==> config.mk <==
export PLATFORM = ihp-sg13g2
export DESIGN_NAME = mem_arbiter_flat
export DESIGN_NICKNAME = d
export VERILOG_FILES = /design/src/rtl/mem_arbiter_if.sv /design/src/rtl/mem_arbiter.sv /design/src/flat_wrapper.sv
export SDC_FILE = /design/constraint.sdc
export NUM_CORES = 1
export LEC_CHECK = 0
export CAP_MARGIN = 20
export CORE_MARGIN = 22
export CORE_UTILIZATION = 66
export DETAILED_ROUTE_END_ITERATION = 10
export DONT_BUFFER_PORTS = 1
export PLACE_DENSITY = 0.9
export SLEW_MARGIN = 5
export SYNTH_ARGS = -nofsm -noshare
export SYNTH_HDL_FRONTEND = slang
export SYNTH_SLANG_ARGS = --single-unit
==> constraint.sdc <==
create_clock -name clk -period 2.9 [get_ports clk]
set_input_delay 0.58 -clock clk [delete_from_list [all_inputs] [get_ports clk]]
set_output_delay 0.58 -clock clk [all_outputs]
set_load 0.05 [all_outputs]
==> src/rtl/mem_arbiter_if.sv <==
// mem_arbiter_if: CPU fetch/data request ports and the single-port RAM port
// that mem_arbiter multiplexes between them.
`default_nettype none

interface mem_arbiter_if #(
  parameter int ADDR_W = 16
);
  logic              ireq;
  logic [31:0]       iaddr;
  logic              iack;
  logic [31:0]       irdata;
  logic              dreq;
  logic [3:0]        dwe;
  logic [31:0]       daddr;
  logic [31:0]       dwdata;
  logic              dack;
  logic [31:0]       drdata;
  logic              busy;
  logic              mem_ce;
  logic [3:0]        mem_we;
  logic [ADDR_W-1:0] mem_addr;
  logic [31:0]       mem_din;
  logic [31:0]       mem_dout;

  modport slave (
    input  ireq, iaddr, dreq, dwe, daddr, dwdata, mem_dout,
    output iack, irdata, dack, drdata, busy, mem_ce, mem_we, mem_addr, mem_din
  );

  modport master (
    output ireq, iaddr, dreq, dwe, daddr, dwdata, mem_dout,
    input  iack, irdata, dack, drdata, busy, mem_ce, mem_we, mem_addr, mem_din
  );
endinterface

`default_nettype wire

==> src/rtl/mem_arbiter.sv <==
// mem_arbiter: round-robin sharing of one synchronous word RAM between the
// instruction-fetch and data ports; ISSUE/WAIT/RESP per access, all outputs registered.
`default_nettype none

module mem_arbiter #(
  parameter int ADDR_W = 16
) (
  input  wire logic    clk,
  input  wire logic    rst_n,
  mem_arbiter_if.slave bus
);

  typedef enum logic [1:0] {
    S_IDLE  = 2'd0,
    S_ISSUE = 2'd1,
    S_WAIT  = 2'd2,
    S_RESP  = 2'd3
  } state_t;

  state_t r_state;
  logic   r_last_d;   // last granted port (1 = D); also the port being served
  logic   r_wr;       // served access is a D-port write

  logic   w_ipend;
  logic   w_dpend;
  logic   w_arb;
  logic   w_grant;
  logic   w_pick_d;
  logic   w_unused;

  // In RESP the port being acked still shows its old req, so mask it out.
  always_comb begin
    w_arb    = (r_state == S_IDLE) || (r_state == S_RESP);
    w_ipend  = bus.ireq && !((r_state == S_RESP) && !r_last_d);
    w_dpend  = bus.dreq && !((r_state == S_RESP) &&  r_last_d);
    w_grant  = w_arb && (w_ipend || w_dpend);
    w_pick_d = w_dpend && (!w_ipend || !r_last_d);
  end

  assign w_unused = ^{bus.iaddr[1:0], bus.iaddr[31:ADDR_W+2],
                      bus.daddr[1:0], bus.daddr[31:ADDR_W+2]};

  always_ff @(posedge clk) begin
    if (!rst_n) begin
      r_state      <= S_IDLE;
      r_last_d     <= 1'b0;
      r_wr         <= 1'b0;
      bus.iack     <= 1'b0;
      bus.dack     <= 1'b0;
      bus.irdata   <= '0;
      bus.drdata   <= '0;
      bus.busy     <= 1'b0;
      bus.mem_ce   <= 1'b0;
      bus.mem_we   <= '0;
      bus.mem_addr <= '0;
      bus.mem_din  <= '0;
    end else begin
      bus.iack   <= 1'b0;
      bus.dack   <= 1'b0;
      bus.mem_ce <= 1'b0;
      bus.mem_we <= '0;

      case (r_state)
        S_IDLE, S_RESP: begin
          if (w_grant) begin
            r_state    <= S_ISSUE;
            bus.busy   <= 1'b1;
            r_last_d   <= w_pick_d;
            r_wr       <= w_pick_d && (|bus.dwe);
            bus.mem_ce <= 1'b1;
            if (w_pick_d) begin
              bus.mem_we   <= bus.dwe;
              bus.mem_addr <= bus.daddr[ADDR_W+1:2];
              bus.mem_din  <= bus.dwdata;
            end else begin
              bus.mem_addr <= bus.iaddr[ADDR_W+1:2];
              bus.mem_din  <= '0;
            end
          end else begin
            r_state  <= S_IDLE;
            bus.busy <= 1'b0;
          end
        end

        S_ISSUE: begin
          r_state <= S_WAIT;
        end

        S_WAIT: begin
          r_state <= S_RESP;
          if (r_last_d) begin
            if (!r_wr) begin
              bus.drdata <= bus.mem_dout;
            end
            bus.dack <= 1'b1;
          end else begin
            bus.irdata <= bus.mem_dout;
            bus.iack   <= 1'b1;
          end
        end

        default: begin
          r_state <= S_IDLE;
        end
      endcase
    end
  end

endmodule

`default_nettype wire

==> src/flat_wrapper.sv <==
// flat-port wrapper written by rule: the top's interface ports become plain ports
module mem_arbiter_flat 
#(
  parameter int ADDR_W = 16
)
  (clk, rst_n, bus_ireq, bus_iaddr, bus_dreq, bus_dwe, bus_daddr, bus_dwdata, bus_mem_dout, bus_iack, bus_irdata, bus_dack, bus_drdata, bus_busy, bus_mem_ce, bus_mem_we, bus_mem_addr, bus_mem_din);
  mem_arbiter_if #(.ADDR_W(ADDR_W)) bus_i ();
  input  wire logic clk;
  input  wire logic rst_n;
  input wire logic [$bits(bus_i.ireq)-1:0] bus_ireq;
  input wire logic [$bits(bus_i.iaddr)-1:0] bus_iaddr;
  input wire logic [$bits(bus_i.dreq)-1:0] bus_dreq;
  input wire logic [$bits(bus_i.dwe)-1:0] bus_dwe;
  input wire logic [$bits(bus_i.daddr)-1:0] bus_daddr;
  input wire logic [$bits(bus_i.dwdata)-1:0] bus_dwdata;
  input wire logic [$bits(bus_i.mem_dout)-1:0] bus_mem_dout;
  output wire logic [$bits(bus_i.iack)-1:0] bus_iack;
  output wire logic [$bits(bus_i.irdata)-1:0] bus_irdata;
  output wire logic [$bits(bus_i.dack)-1:0] bus_dack;
  output wire logic [$bits(bus_i.drdata)-1:0] bus_drdata;
  output wire logic [$bits(bus_i.busy)-1:0] bus_busy;
  output wire logic [$bits(bus_i.mem_ce)-1:0] bus_mem_ce;
  output wire logic [$bits(bus_i.mem_we)-1:0] bus_mem_we;
  output wire logic [$bits(bus_i.mem_addr)-1:0] bus_mem_addr;
  output wire logic [$bits(bus_i.mem_din)-1:0] bus_mem_din;
  assign bus_i.ireq = bus_ireq;
  assign bus_i.iaddr = bus_iaddr;
  assign bus_i.dreq = bus_dreq;
  assign bus_i.dwe = bus_dwe;
  assign bus_i.daddr = bus_daddr;
  assign bus_i.dwdata = bus_dwdata;
  assign bus_i.mem_dout = bus_mem_dout;
  assign bus_iack = bus_i.iack;
  assign bus_irdata = bus_i.irdata;
  assign bus_dack = bus_i.dack;
  assign bus_drdata = bus_i.drdata;
  assign bus_busy = bus_i.busy;
  assign bus_mem_ce = bus_i.mem_ce;
  assign bus_mem_we = bus_i.mem_we;
  assign bus_mem_addr = bus_i.mem_addr;
  assign bus_mem_din = bus_i.mem_din;
  mem_arbiter #(.ADDR_W(ADDR_W)) u_core (.clk(clk), .rst_n(rst_n), .bus(bus_i));
endmodule
==> ihp-sg13g2_excerpts/config.mk <==
# Excerpt of ihp-sg13g2/config.mk
# The design's config.mk overrides what is set with ?=.
export DONT_USE_CELLS += \
sg13g2_lgcp_1 \
sg13g2_sighold \
sg13g2_slgcp_1 \
sg13g2_dfrbp_2
export CORE_MARGIN ?= 17.5
export PLACE_DENSITY ?= 0.65
export MIN_ROUTING_LAYER    ?= Metal2
export MAX_ROUTING_LAYER    ?= Metal5
==> ihp-sg13g2_excerpts/tech.lef <==
# Excerpt of ihp-sg13g2/lef/sg13g2_tech.lef
LAYER Metal2
  TYPE ROUTING ;
  DIRECTION VERTICAL ;
  PITCH 0.48 ;
  WIDTH 0.20 ;
END Metal2
LAYER Metal3
  TYPE ROUTING ;
  DIRECTION HORIZONTAL ;
  PITCH 0.42 ;
  WIDTH 0.20 ;
END Metal3
LAYER Metal4
  TYPE ROUTING ;
  DIRECTION VERTICAL ;
  PITCH 0.48 ;
  WIDTH 0.20 ;
END Metal4
LAYER Metal5
  TYPE ROUTING ;
  DIRECTION HORIZONTAL ;
  PITCH 0.42 ;
  WIDTH 0.20 ;
END Metal5
# Excerpt of ihp-sg13g2/lef/sg13g2_stdcell.lef
SITE CoreSite
  CLASS CORE ;
  SIZE 0.48 BY 3.78 ;
END CoreSite
==> ihp-sg13g2_excerpts/setRC.tcl <==
# Excerpt of ihp-sg13g2/setRC.tcl
# kohm/um and pF/um, for estimates until the routed wires are extracted.
set_layer_rc -layer Metal2 -resistance 2.53519E-03 -capacitance 1.69121E-04
set_layer_rc -layer Metal3 -resistance 1.54329E-03 -capacitance 1.82832E-04
set_layer_rc -layer Metal4 -resistance 6.31424E-04 -capacitance 1.66454E-04
set_layer_rc -layer Metal5 -resistance 6.84051E-04 -capacitance 8.57431E-05
set_wire_rc -signal -resistance 2.07259E-03 -capacitance 1.73072E-04
set_wire_rc -clock -resistance 2.48603E-03 -capacitance 1.44812E-04
==> ihp-sg13g2_excerpts/cells.lib <==
/* An excerpt, not the whole library; the values are those that the flow read. Cells: for some kinds
   of gate, the type with the most total area after synthesis of the first run. Some cells of the
   worst setup path after layout of the first run are included. Some of that path's arcs have their
   delay table, in full. Where several tables fit an arc's edges, the slowest sets its delay; tables
   that set no delay on this path are left out. Other cells, attributes and tables are omitted. */
/* ihp-sg13g2/lib/sg13g2_stdcell_typ_1p20V_25C.lib */
library (sg13g2_stdcell_typ_1p20V_25C) {
  delay_model : table_lookup;
  capacitive_load_unit (1,pf);
  leakage_power_unit : "1pW";
  time_unit : "1ns";
  voltage_unit : "1V";
  nom_temperature : 25;
  nom_voltage : 1.2;
  operating_conditions (sg13g2_stdcell_typ_1p20V_25C) {
    process : 1;
    temperature : 25;
    voltage : 1.2;
  }
  lu_table_template (TIMING_DELAY_7x7ds1) {
    variable_1 : input_net_transition;
    variable_2 : total_output_net_capacitance;
  }
  cell (sg13g2_a221oi_1) {
    area : 14.5152;
    pin (Y) {
      direction : "output";
      function : "!((A1*A2)+(B1*B2)+C1)";
      timing () {
        related_pin : "A2";
        timing_sense : negative_unate;
        timing_type : combinational;
        when : "(A1 * B1 * !B2 * !C1)";
        cell_rise (TIMING_DELAY_7x7ds1) {
          index_1 ("0.0186, 0.0966, 0.174, 0.3294, 0.6408, 1.263, 2.5074");
          index_2 ("0.001, 0.0234, 0.039, 0.0648, 0.108, 0.18, 0.3");
          values ( \
            "0.118621, 0.318279, 0.455509, 0.682144, 1.06126, 1.69295, 2.74547", \
            "0.148888, 0.349803, 0.48724, 0.714417, 1.09371, 1.72585, 2.77782", \
            "0.16945, 0.373222, 0.510878, 0.738071, 1.11769, 1.74922, 2.80309", \
            "0.200227, 0.415539, 0.554807, 0.782205, 1.16219, 1.79458, 2.84683", \
            "0.241427, 0.486626, 0.633852, 0.867223, 1.24912, 1.88153, 2.93511", \
            "0.2868, 0.592015, 0.759565, 1.01333, 1.41199, 2.05194, 3.10514", \
            "0.339234, 0.742133, 0.949066, 1.24206, 1.68704, 2.36914, 3.44898" \
          );
        }
      }
    }
    pin (A1) {
      direction : "input";
      capacitance : 0.00296655;
    }
    pin (A2) {
      direction : "input";
      capacitance : 0.00300247;
    }
    pin (B1) {
      direction : "input";
      capacitance : 0.00292453;
    }
    pin (B2) {
      direction : "input";
      capacitance : 0.00302059;
    }
    pin (C1) {
      direction : "input";
      capacitance : 0.0028559;
    }
  }
  cell (sg13g2_dfrbpq_1) {
    area : 48.9888;
    cell_leakage_power : 510.516;
    pin (Q) {
      direction : "output";
      function : "IQ";
      timing () {
        related_pin : "CLK";
        timing_sense : non_unate;
        timing_type : rising_edge;
        cell_rise (TIMING_DELAY_7x7ds1) {
          index_1 ("0.0186, 0.0966, 0.174, 0.3294, 0.6408, 1.263, 2.5074");
          index_2 ("0.001, 0.0234, 0.039, 0.0648, 0.108, 0.18, 0.3");
          values ( \
            "0.156312, 0.221556, 0.264872, 0.336742, 0.456284, 0.655461, 0.98727", \
            "0.193883, 0.259702, 0.303134, 0.374646, 0.494267, 0.693571, 1.02603", \
            "0.219552, 0.28525, 0.328671, 0.400172, 0.519756, 0.718981, 1.05283", \
            "0.258003, 0.323679, 0.367198, 0.438686, 0.558207, 0.75734, 1.0894", \
            "0.313349, 0.378983, 0.422406, 0.494019, 0.613563, 0.812697, 1.14462", \
            "0.389671, 0.455303, 0.498808, 0.570266, 0.689911, 0.889149, 1.22102", \
            "0.492522, 0.55849, 0.601935, 0.673454, 0.793027, 0.992345, 1.32417" \
          );
        }
      }
    }
    pin (CLK) {
      direction : "input";
      capacitance : 0.00276968;
    }
    pin (D) {
      direction : "input";
      capacitance : 0.00141962;
    }
    pin (RESET_B) {
      direction : "input";
      capacitance : 0.00508666;
    }
    ff (IQ,IQN) {
      clear : "RESET_B'";
      clocked_on : "CLK";
      next_state : "D";
    }
  }
  cell (sg13g2_mux2_1) {
    area : 18.144;
    cell_leakage_power : 246.339;
    pin (X) {
      direction : "output";
      function : "(!S*A0)+(S*A1)";
    }
    pin (A0) {
      direction : "input";
      capacitance : 0.00278055;
    }
    pin (A1) {
      direction : "input";
      capacitance : 0.00288461;
    }
    pin (S) {
      direction : "input";
      capacitance : 0.00505031;
    }
  }
  cell (sg13g2_o21ai_1) {
    area : 9.072;
    cell_leakage_power : 126.64;
    pin (Y) {
      direction : "output";
      function : "!((A1+A2)*B1)";
    }
    pin (A1) {
      direction : "input";
      capacitance : 0.00337155;
    }
    pin (A2) {
      direction : "input";
      capacitance : 0.0033406;
    }
    pin (B1) {
      direction : "input";
      capacitance : 0.00320963;
    }
  }
}
# After elaboration in Yosys (flattened, before gate mapping)
# Cells that the tools add are included.
# totals
register_bits	124
inputBits	136
elab_cells	47
# op_classes
n_eq_ne	3
n_mux	7
bitwise_logic	2
reduce_logical	23
# ops
operator	n
$mux W32	1
$mux W16	1
$reduce_and A2 Y1	4
$logic_and A1 B1 Y1	7
$pmux W2 S3	1
$eq A2 B2 Y1 const B	2
$logic_not A1 Y1	4
$mux W1	4
$reduce_and A4 Y1	1
$reduce_or A4 Y1	1
$logic_or A1 B1 Y1	3
$reduce_and A3 Y1	1
$eq A2 B1 Y1 const B	1
$logic_not A2 Y1	1
$not A1 Y1	2
$reduce_or A2 Y1	1

# Depth between registers and ports, before layout
# Gate-level depths: netlist of the first run.
# logic_depth
word_depth	8
depth_mapped	7

# Worst setup path after synthesis of the first run
# No wires, ideal clock.
# synth_timing
kind	in2reg
from	input bus_dreq
to	register, netlist name u_core.bus.mem_din[12]
setup_ns	0.126
arrival_time_ns	1.180
required_ns	2.774
path_slack_ns	1.594
stages	6
path_buffers	2
path_cell_list	mux2_1 > a221oi_1 > buf_2 > buf_4 > nand2_1 > o21ai_1
# synth_via
elab_chain_len	4
elab_cells_between_ends	6
# synth_lines
element	line_no	rtl
start, declared	flat_wrapper.sv:12	input wire logic [$bits(bus_i.dreq)-1:0] bus_dreq;
$logic_and A1 B1 Y1 (*)	mem_arbiter.sv:35	w_dpend = bus.dreq && !((r_state == S_RESP) && r_last_d);
$logic_or A1 B1 Y1	mem_arbiter.sv:36	w_grant = w_arb && (w_ipend || w_dpend);
$logic_and A1 B1 Y1	mem_arbiter.sv:36	
$reduce_and A2 Y1 (no line)	n/a	
# Every way passes the cells marked *; elsewhere a longest branch is shown, timed or not.
# A chain may end at the register's enable or synchronous reset.

# Worst setup path after layout of the first run
# layout_timing
from	register u_core.r_last_d
to	register, netlist name u_core.bus.mem_din[11]
# layout_via
elab_chain_len	8
elab_cells_between_ends	14
# layout_lines
element	line_no	rtl
start, declared	mem_arbiter.sv:21	logic r_last_d;
start signal, assigned	mem_arbiter.sv:68	r_last_d <= w_pick_d;
$logic_not A1 Y1	mem_arbiter.sv:34, mem_arbiter.sv:37	
$logic_and A1 B1 Y1	mem_arbiter.sv:34	w_ipend = bus.ireq && !((r_state == S_RESP) && !r_last_d);
$logic_not A1 Y1	mem_arbiter.sv:34	
$logic_and A1 B1 Y1	mem_arbiter.sv:34	
$logic_not A1 Y1	mem_arbiter.sv:37	w_pick_d = w_dpend && (!w_ipend || !r_last_d);
$logic_or A1 B1 Y1	mem_arbiter.sv:37	
$logic_and A1 B1 Y1	mem_arbiter.sv:37	
$mux W32	mem_arbiter.sv:71	if (w_pick_d) begin
# Several ways; a longest one is shown, not always the timed one.

# Use of the excerpt's cells after synthesis of the first run
# synth_cell_usage
cell_type	n	area_um2
dfrbpq_1	124	6074.6
o21ai_1	67	607.8
mux2_1	33	598.8
a221oi_1	17	246.8
types not in the excerpt (24)	284	2465.7
all cells	525	9993.7

# Cell delays on the worst setup path of the routed design of the first run
# Extracted parasitics: loads include the wires, and delays are computed at the effective capacitance, not at the whole load.
# layout_path_start
kind	reg2reg
launch_clock_arrival_ns	0.4142
# layout_path_arcs
cell_type	pins	edges	input_wire_delay_ns	input_slew_ns	output_load_pF	cell_delay_ns	out_arrival_ns
dfrbpq_1	CLK to Q	rise to rise	0.0000	0.0356	0.0120	0.1964	0.6106
buf_1	A to X	rise to rise	0.0002	0.0576	0.0478	0.1998	0.8106
mux2_1	S to X	rise to fall	0.0008	0.1996	0.0079	0.2185	1.0299
a221oi_1	A2 to Y	fall to rise	0.0001	0.0469	0.0301	0.3882	1.4182
buf_1	A to X	rise to rise	0.0006	0.4257	0.0249	0.2211	1.6399
buf_1	A to X	rise to rise	0.0003	0.1105	0.0343	0.1833	1.8235
nand2_1	B to Y	rise to fall	0.0005	0.1456	0.0055	0.0920	1.9161
o21ai_1	B1 to Y	fall to rise	0.0000	0.0792	0.0034	0.0546	1.9707
# layout_path_end
arrival_time_ns	1.9708
required_ns	3.1841
path_slack_ns	1.2134

==> tab_implementation.tex, run 1 <==
\begin{tabular}{lr}
\hline
Metric & Value \\
\hline
\multicolumn{2}{l}{\textbf{Power}} \\
Largest voltage drop on the vdd net & 0.00989 V \\
Total power draw & 4.79 mW \\
Ratio of total power to cell area & 415 nW/um2 \\
Static leakage & 275 nW \\
\multicolumn{2}{l}{\textbf{Clock network}} \\
CTS H-tree lvls & 5 \\
Latest clock arrival within the worst-skew pair & 0.42 ns \\
Number of resized instances in the post-cts repair step & 0 \\
Number of sinks driven by the clock tree & 124 \\
Root buffer cell & sg13g2\_buf\_4 \\
Clock-pin slew of the registers on the worst-case setup and hold paths & 0.04 ns \\
Clock tree from TritonCTS & built \\
TritonCTS buffer count & 49 \\
Setup repair bufs after CTS & 0 \\
Hold\_buf cts & 0 \\
Max Buffers Root-to-Sink & 3 \\
\multicolumn{2}{l}{\textbf{GRT}} \\
Total track usage & 0.101 \\
GR Overflow Total & 0 \\
Pin count of the biggest net entering global routing & 36 \\
Number of antenna violations at the first check in global routing & 0 \\
Wire length of the first global-routing pass & 31200 um \\
Number of global-route vias before repair & 3992 \\
\multicolumn{2}{l}{\textbf{STA}} \\
Final setup viols & 0 \\
Max Clk Rate & 593 MHz \\
Worst hold slack & 0.243 ns \\
Max-fanout violation count & 1 \\
Final worst path period share & 0.582 \\
Clock period minus final worst setup slack & 1.69 ns \\
Aggregate negative setup slack & 0 ns \\
Final-report hold violation count & 0 \\
Setup Skew & 0.00897 ns \\
Worst-margin pin slew & 0.426 ns \\
Final setup margin & 1.21 ns \\
Max-slew violations & 0 \\
Worst max-slew margin expressed relative to the limit & 0.830 \\
Unrepaired setup endpoints after global routing & no \\
\multicolumn{2}{l}{\textbf{Min path}} \\
Worst min path class & in -> reg \\
\multicolumn{2}{l}{\textbf{Placed design}} \\
Number of cells in the design after placement & 655 \\
Routability cong. & 0.624 \\
Cell area after placement & 10700 um2 \\
Total of buffers placed on input and output ports & 0 \\
Final HPWL from detailed placement & 17100 um \\
Pre-CTS WS & 1.11 ns \\
\multicolumn{2}{l}{\textbf{Final layout}} \\
Share of cells above drive strength 1 & 0.0763 \\
Antenna cells & 0 \\
Count of fill cells added during filler insertion & 594 \\
Post-route cell area & 11500 um2 \\
NumNets Final & 842 \\
Final core utilization & 0.776 \\
Multi-input gate area & 3040 um2 \\
Area delta synth->final & 15.4\% \\
Count of non-filler cells in the finished layout & 708 \\
Most frequent cells in the layout & sg13g2\_dfrbpq\_1, sg13g2\_tiehi, sg13g2\_nand2\_1 \\
Sequential cell area & 6070 um2 \\
\multicolumn{2}{l}{\textbf{Critical path}} \\
Startpoint Class & flop \\
Arrival @ worst endpoint & 1.97 ns \\
Endpoint class of the critical path & flop \\
Critical path class & reg -> reg \\
Worst Path Required & 3.18 ns \\
Maximum fanout encountered on the critical timing path & 8 \\
\multicolumn{2}{l}{\textbf{Floorplanning}} \\
Cell Rows & 32 \\
Tap cells & 0 \\
Die H & 167 um \\
Width of the chip & 167 um \\
Core Area & 14900 um2 \\
Die Area & 27900 um2 \\
Initial Util & 0.672 \\
Count of pins on the block boundary & 256 \\
\multicolumn{2}{l}{\textbf{Yosys}} \\
Distinct cells, synth & 28 \\
Gate count after technology mapping & 525 \\
Summed instance area of the synthesized netlist & 9990 um2 \\
Number of warnings reported in the yosys synthesis log & 1 \\
Sequential share of the synthesized area & 0.608 \\
Mean area per synthesized cell & 19.0 um2 \\
Most used flip-flop cell after synthesis & sg13g2\_dfrbpq\_1 \\
Number of flip-flops and latches in the synthesized netlist & 124 \\
\multicolumn{2}{l}{\textbf{Drt}} \\
Sum of Metal4 wire segment lengths after detailed routing & 543 um \\
Final routed DRC violation total & 0 \\
Total wire length & 21200 um \\
DRC violation total after the first TritonRoute iteration & 177 \\
Metal3 wirelength from detailed routing & 8830 um \\
Mean routed wirelength per cell & 29.9 um \\
Sum of routed wire segments on Metal2 & 11800 um \\
Via density & 5.76 \\
Vias post-DR & 4078 \\
Remaining antenna violation count & 0 \\
First drt pass iteration count & 4 \\
\multicolumn{2}{l}{\textbf{Outcome}} \\
Outcome & finished with violations \\
Failing checks & max-fanout violations \\
\multicolumn{2}{l}{\textbf{Flow run}} \\
Max cap viols & 0 \\
\hline
\end{tabular}
layout make-up:
type                            count  area share
Clock inverter                      4     0.00189
Inverter                           56      0.0266
Timing Repair Buffer               46      0.0291
Clock buffer                       49      0.0743
Sequential cell                   124       0.527
Tie cell                          124      0.0780
Multi-Input combinational cell    305       0.263
where the power goes:
group / internal [mW] / total, mW / switching (mW)
combinational: 0.155 / 0.431 / 0.277
sequential: 2.61 / 3.05 / 0.441
clock: 0.821 / 1.31 / 0.485
worst paths after layout:
check | start | end | slack [ns] | cells past startpoint
worst max register to register | u_core.r_last_d | u_core.bus.mem_din[11] | 1.21 | 7
worst min register to register | u_core.r_wr | u_core.r_wr | 0.31 | 2
worst max-delay path | u_core.r_last_d | u_core.bus.mem_din[11] | 1.21 | 7
worst min-delay path | bus_dwe[3] | u_core.bus.mem_we[3] | 0.24 | 2
critical path, cell delays in order (launching register included):
cell and delay [ns]:
sg13g2_dfrbpq_1 0.20, sg13g2_buf_1 0.20, sg13g2_mux2_1 0.22, sg13g2_a221oi_1 0.39, sg13g2_buf_1 0.22, sg13g2_buf_1 0.18
sg13g2_nand2_1 0.09, sg13g2_o21ai_1 0.05
Yosys cell counts (3+ instances only):
| cell | number | area share |
|---|---|---|
| sg13g2_a21oi_1 | 50 | 0.045 |
| sg13g2_buf_8 | 6 | 0.014 |
| sg13g2_buf_2 | 8 | 0.0073 |
| sg13g2_and2_1 | 33 | 0.030 |
| sg13g2_buf_16 | 3 | 0.014 |
| sg13g2_buf_4 | 8 | 0.012 |
| sg13g2_buf_1 | 14 | 0.010 |
| sg13g2_dfrbpq_1 | 124 | 0.61 |
| sg13g2_o21ai_1 | 67 | 0.061 |
| sg13g2_inv_1 | 55 | 0.030 |
| sg13g2_a221oi_1 | 17 | 0.025 |
| sg13g2_mux2_1 | 33 | 0.060 |
| sg13g2_nand2_1 | 82 | 0.060 |
| sg13g2_nor2_1 | 7 | 0.0051 |
metal layers:
metal,global-route usage,vias to the layer above,share of wire
Metal5,0,-,0.0013
Metal4,0,6,0.026
Metal3,0.149,111,0.42
Metal2,0.269,1882,0.56
Metal1,-,2079,-
registers in the layout, summed over array words and instances (netlist names):
signal               cells
u_core.bus.drdata       32
u_core.bus.irdata       32
u_core.bus.mem_din      32
u_core.bus.mem_addr     16
u_core.bus.mem_we        4
u_core.r_state           2
u_core.bus.busy          1
u_core.bus.dack          1
u_core.bus.iack          1
u_core.bus.mem_ce        1
u_core.r_last_d          1
u_core.r_wr              1
logic make-up (layout without fill, tap and decap cells):
group | count (synthesis) | after routing | share of synthesized area
buffers and inverters | 95 | 155 | 0.0875
AO/OA/AOI/OAI | 138 | 138 | 0.136
AND/OR/NAND/NOR | 133 | 133 | 0.107
other | 1 | 124 | 0.000726
XOR/XNOR | 1 | 1 | 0.00145
multiplexers | 33 | 33 | 0.0599
flip-flops | 124 | 124 | 0.608
Power figures use the tool's default switching activity.
==> inputs of run 2 (changes only) <==
CORE_UTILIZATION = 61   (was 66)
PLACE_DENSITY = 0.84   (was 0.9)
clock period = 1.8 ns   (was 2.9 ns; I/O delays follow)
==> run 2 against run 1 <==
  * The run still ends with max-fanout violations unresolved
  * Final cell count grew 1.1%
  * Clock skew shrank 0.0039 ns
  * Fmax grew 18%
  * Critical path type unchanged
  * Critical endpoint is now u_core.bus.drdata[0]
  * Largest power group unchanged
==> tab_implementation.tex, run 2 (synthesis results as in run 1) <==
\begin{tabular}{lr}
\hline
Metric & Value \\
\hline
\multicolumn{2}{l}{\textbf{STA}} \\
Final setup margin & 0.372 ns (was 1.21 ns) \\
Max-slew violations & 0 (unchanged) \\
Worst-margin pin slew & 0.357 ns (was 0.426 ns) \\
Clock period minus final worst setup slack & 1.43 ns (was 1.69 ns) \\
Aggregate negative setup slack & 0 ns (unchanged) \\
Setup Skew & 0.00504 ns (was 0.00897 ns) \\
Worst hold slack & 0.0302 ns (was 0.243 ns) \\
Max-fanout violation count & 1 (unchanged) \\
Unrepaired setup endpoints after global routing & no (unchanged) \\
Final setup viols & 0 (unchanged) \\
Max Clk Rate & 700 MHz (was 593 MHz) \\
Final-report hold violation count & 0 (unchanged) \\
Worst max-slew margin expressed relative to the limit & 0.858 (was 0.830) \\
Final worst path period share & 0.793 (was 0.582) \\
\multicolumn{2}{l}{\textbf{Clock network}} \\
Setup repair bufs after CTS & 0 (unchanged) \\
Root buffer cell & sg13g2\_buf\_4 (unchanged) \\
Latest clock arrival within the worst-skew pair & 0.41 ns (was 0.42 ns) \\
Max Buffers Root-to-Sink & 3 (unchanged) \\
TritonCTS buffer count & 49 (unchanged) \\
Number of sinks driven by the clock tree & 124 (unchanged) \\
CTS H-tree lvls & 5 (unchanged) \\
Clock tree from TritonCTS & built (unchanged) \\
Clock-pin slew of the registers on the worst-case setup and hold paths & 0.04 ns (about the same) \\
\multicolumn{2}{l}{\textbf{GRT}} \\
Number of antenna violations at the first check in global routing & 0 (unchanged) \\
GR Overflow Total & 0 (unchanged) \\
Wire length of the first global-routing pass & 31700 um (was 31200 um) \\
Pin count of the biggest net entering global routing & 36 (unchanged) \\
Number of global-route vias before repair & 4171 (was 3992) \\
Total track usage & 0.0980 (was 0.101) \\
\multicolumn{2}{l}{\textbf{Final layout}} \\
Regs by FF count & u\_core.bus.drdata (32), u\_core.bus.irdata (32), u\_core.bus.mem\_din (32) (unchanged) \\
Most frequent cells in the layout & sg13g2\_dfrbpq\_1, sg13g2\_tiehi, sg13g2\_nand2\_1 (unchanged) \\
Antenna cells & 0 (unchanged) \\
Count of non-filler cells in the finished layout & 716 (was 708) \\
NumNets Final & 850 (was 842) \\
Sequential cell area & 6070 um2 (unchanged) \\
Area delta synth->final & 16.4\% (was 15.4\%) \\
Final core utilization & 0.730 (was 0.776) \\
Count of fill cells added during filler insertion & 691 (was 594) \\
Post-route cell area & 11600 um2 (was 11500 um2) \\
Multi-input gate area & 3040 um2 (unchanged) \\
Share of cells above drive strength 1 & 0.0796 (was 0.0763) \\
\multicolumn{2}{l}{\textbf{Critical path}} \\
Maximum fanout encountered on the critical timing path & 8 (unchanged) \\
Count of cells along the worst register-to-register path & 6 (was 7) \\
Worst R2R End & u\_core.bus.drdata[0] (was u\_core.bus.mem\_din[11]) \\
Critical path class & reg -> reg (unchanged) \\
Endpoint class of the critical path & flop (unchanged) \\
Combined buffer and inverter count along the critical path & 3 (unchanged) \\
Worst-case register-to-register setup slack & 0.37 ns (was 1.21 ns) \\
Worst Path Required & 2.10 ns (was 3.18 ns) \\
Arrival @ worst endpoint & 1.73 ns (was 1.97 ns) \\
Startpoint Class & flop (unchanged) \\
Cell depth of the worst setup path & 6 (was 7) \\
Startpoint of the worst-slack reg-to-reg timing path & u\_core.r\_last\_d (unchanged) \\
CP peak stage delay & 0.33 ns (was 0.39 ns) \\
Cell with the largest stage delay on the worst path & sg13g2\_or3\_1 (was sg13g2\_a221oi\_1) \\
Timing endpoint of the critical path & u\_core.bus.drdata[0] (was u\_core.bus.mem\_din[11]) \\
Largest delay contributor family on the critical path & buffers and inverters (unchanged) \\
Beginning of the critical path & u\_core.r\_last\_d (unchanged) \\
Sequence of cells on the critical path & buf\_1 -> inv\_1 -> or3\_1 -> buf\_1 -> mux2\_1 -> and2\_1 (was buf\_1 -> mux2\_1 -> a221oi\_1 -> buf\_1 -> buf\_1 -> nand2\_1 -> o21ai\_1) \\
Cell occurring most often along the worst timing path & sg13g2\_buf\_1 (unchanged) \\
\multicolumn{2}{l}{\textbf{Outcome}} \\
Outcome & finished with violations (unchanged) \\
Failing checks & max-fanout violations (unchanged) \\
\multicolumn{2}{l}{\textbf{Floorplanning}} \\
Width of the chip & 172 um (was 167 um) \\
Tap cells & 0 (unchanged) \\
Die Area & 29600 um2 (was 27900 um2) \\
Die H & 172 um (was 167 um) \\
Initial Util & 0.627 (was 0.672) \\
Count of pins on the block boundary & 256 (unchanged) \\
Core Area & 15900 um2 (was 14900 um2) \\
Cell Rows & 33 (was 32) \\
\multicolumn{2}{l}{\textbf{Power}} \\
Ratio of total power to cell area & 667 nW/um2 (was 415 nW/um2) \\
Total power draw & 7.76 mW (was 4.79 mW) \\
Largest voltage drop on the vdd net & 0.00605 V (was 0.00989 V) \\
Static leakage & 334 nW (was 275 nW) \\
\multicolumn{2}{l}{\textbf{Drt}} \\
First drt pass iteration count & 5 (was 4) \\
Sum of routed wire segments on Metal2 & 11800 um (about the same) \\
Remaining antenna violation count & 0 (unchanged) \\
Mean routed wirelength per cell & 30.3 um (was 29.9 um) \\
Via density & 5.68 (was 5.76) \\
Total wire length & 21700 um (was 21200 um) \\
Metal3 wirelength from detailed routing & 9250 um (was 8830 um) \\
Vias post-DR & 4068 (was 4078) \\
Final routed DRC violation total & 0 (unchanged) \\
DRC violation total after the first TritonRoute iteration & 255 (was 177) \\
Sum of Metal4 wire segment lengths after detailed routing & 613 um (was 543 um) \\
\multicolumn{2}{l}{\textbf{Placed design}} \\
Number of cells in the design after placement & 661 (was 655) \\
Final HPWL from detailed placement & 17700 um (was 17100 um) \\
Cell area after placement & 10700 um2 (about the same) \\
Routability cong. & 0.593 (was 0.624) \\
Total of buffers placed on input and output ports & 0 (unchanged) \\
Pre-CTS WS & 0.331 ns (was 1.11 ns) \\
\multicolumn{2}{l}{\textbf{Flow run}} \\
Max cap viols & 0 (unchanged) \\
\multicolumn{2}{l}{\textbf{Min path}} \\
Startpoint of the most critical hold path & rst\_n (was bus\_dwe[3]) \\
Worst min path class & in -> reg (unchanged) \\
\hline
\end{tabular}
-- run 2: cell count changes in the layout (fill, tap and decap cells not counted), sizes merged --
cell | previous run | this run
buf | 95 | 101
dlygate4sd3 | 0 | 2
-- run 2: area by class of cell --
class / count / area share
Inverter: 56 / 0.0264
Timing Repair Buffer: 54 / 0.0376
Sequential cell: 124 / 0.522
Multi-Input combinational cell: 305 / 0.261
Tie cell: 124 / 0.0774
Clock buffer: 49 / 0.0736
Clock inverter: 4 / 0.00187
-- run 2: how the worst min path moves through the flow --
stage / cells after the start / slack (ns) / endpoint
after floorplan: 2 / 0.26 / u_core.r_wr
after global placement: 2 / 0.29 / u_core.r_wr
after detailed placement: 2 / 0.31 / u_core.r_wr
after CTS: 2 / 0.01 / u_core.bus.mem_we[2]
after global routing: 2 / 0.001 / u_core.bus.mem_we[0]
final: 1 / 0.03 / u_core.bus.drdata[12]
-- run 2: where the power goes --
part | internal [mW] | total, mW | switching, mW
clock | 1.32 | 2.12 | 0.793
sequential | 4.20 | 4.91 | 0.711
combinational | 0.272 | 0.728 | 0.456
total | 5.80 | 7.76 | 1.96
-- run 2: layer usage --
layer   GRT usage  part of all wire
Metal2      0.256              0.54
Metal3      0.147              0.43
Metal4    0.00251             0.028
Metal5          0          0.000046
-- run 2: worst reg2reg max path: cells and delay by family (launching register included) --
| kind | cells | stage delay [ns] |
|---|---|---|
| and+or+nand+nor | 2 | 0.42 |
| buffers and inverters | 3 | 0.51 |
| DFF | 1 | 0.19 |
| muxes | 1 | 0.20 |
-- run 2: timing repair --
item | CTS | global route
resized for setup | 0 | 0
hold endpoints to repair | 0 | 2
hold buffers | 0 | 2
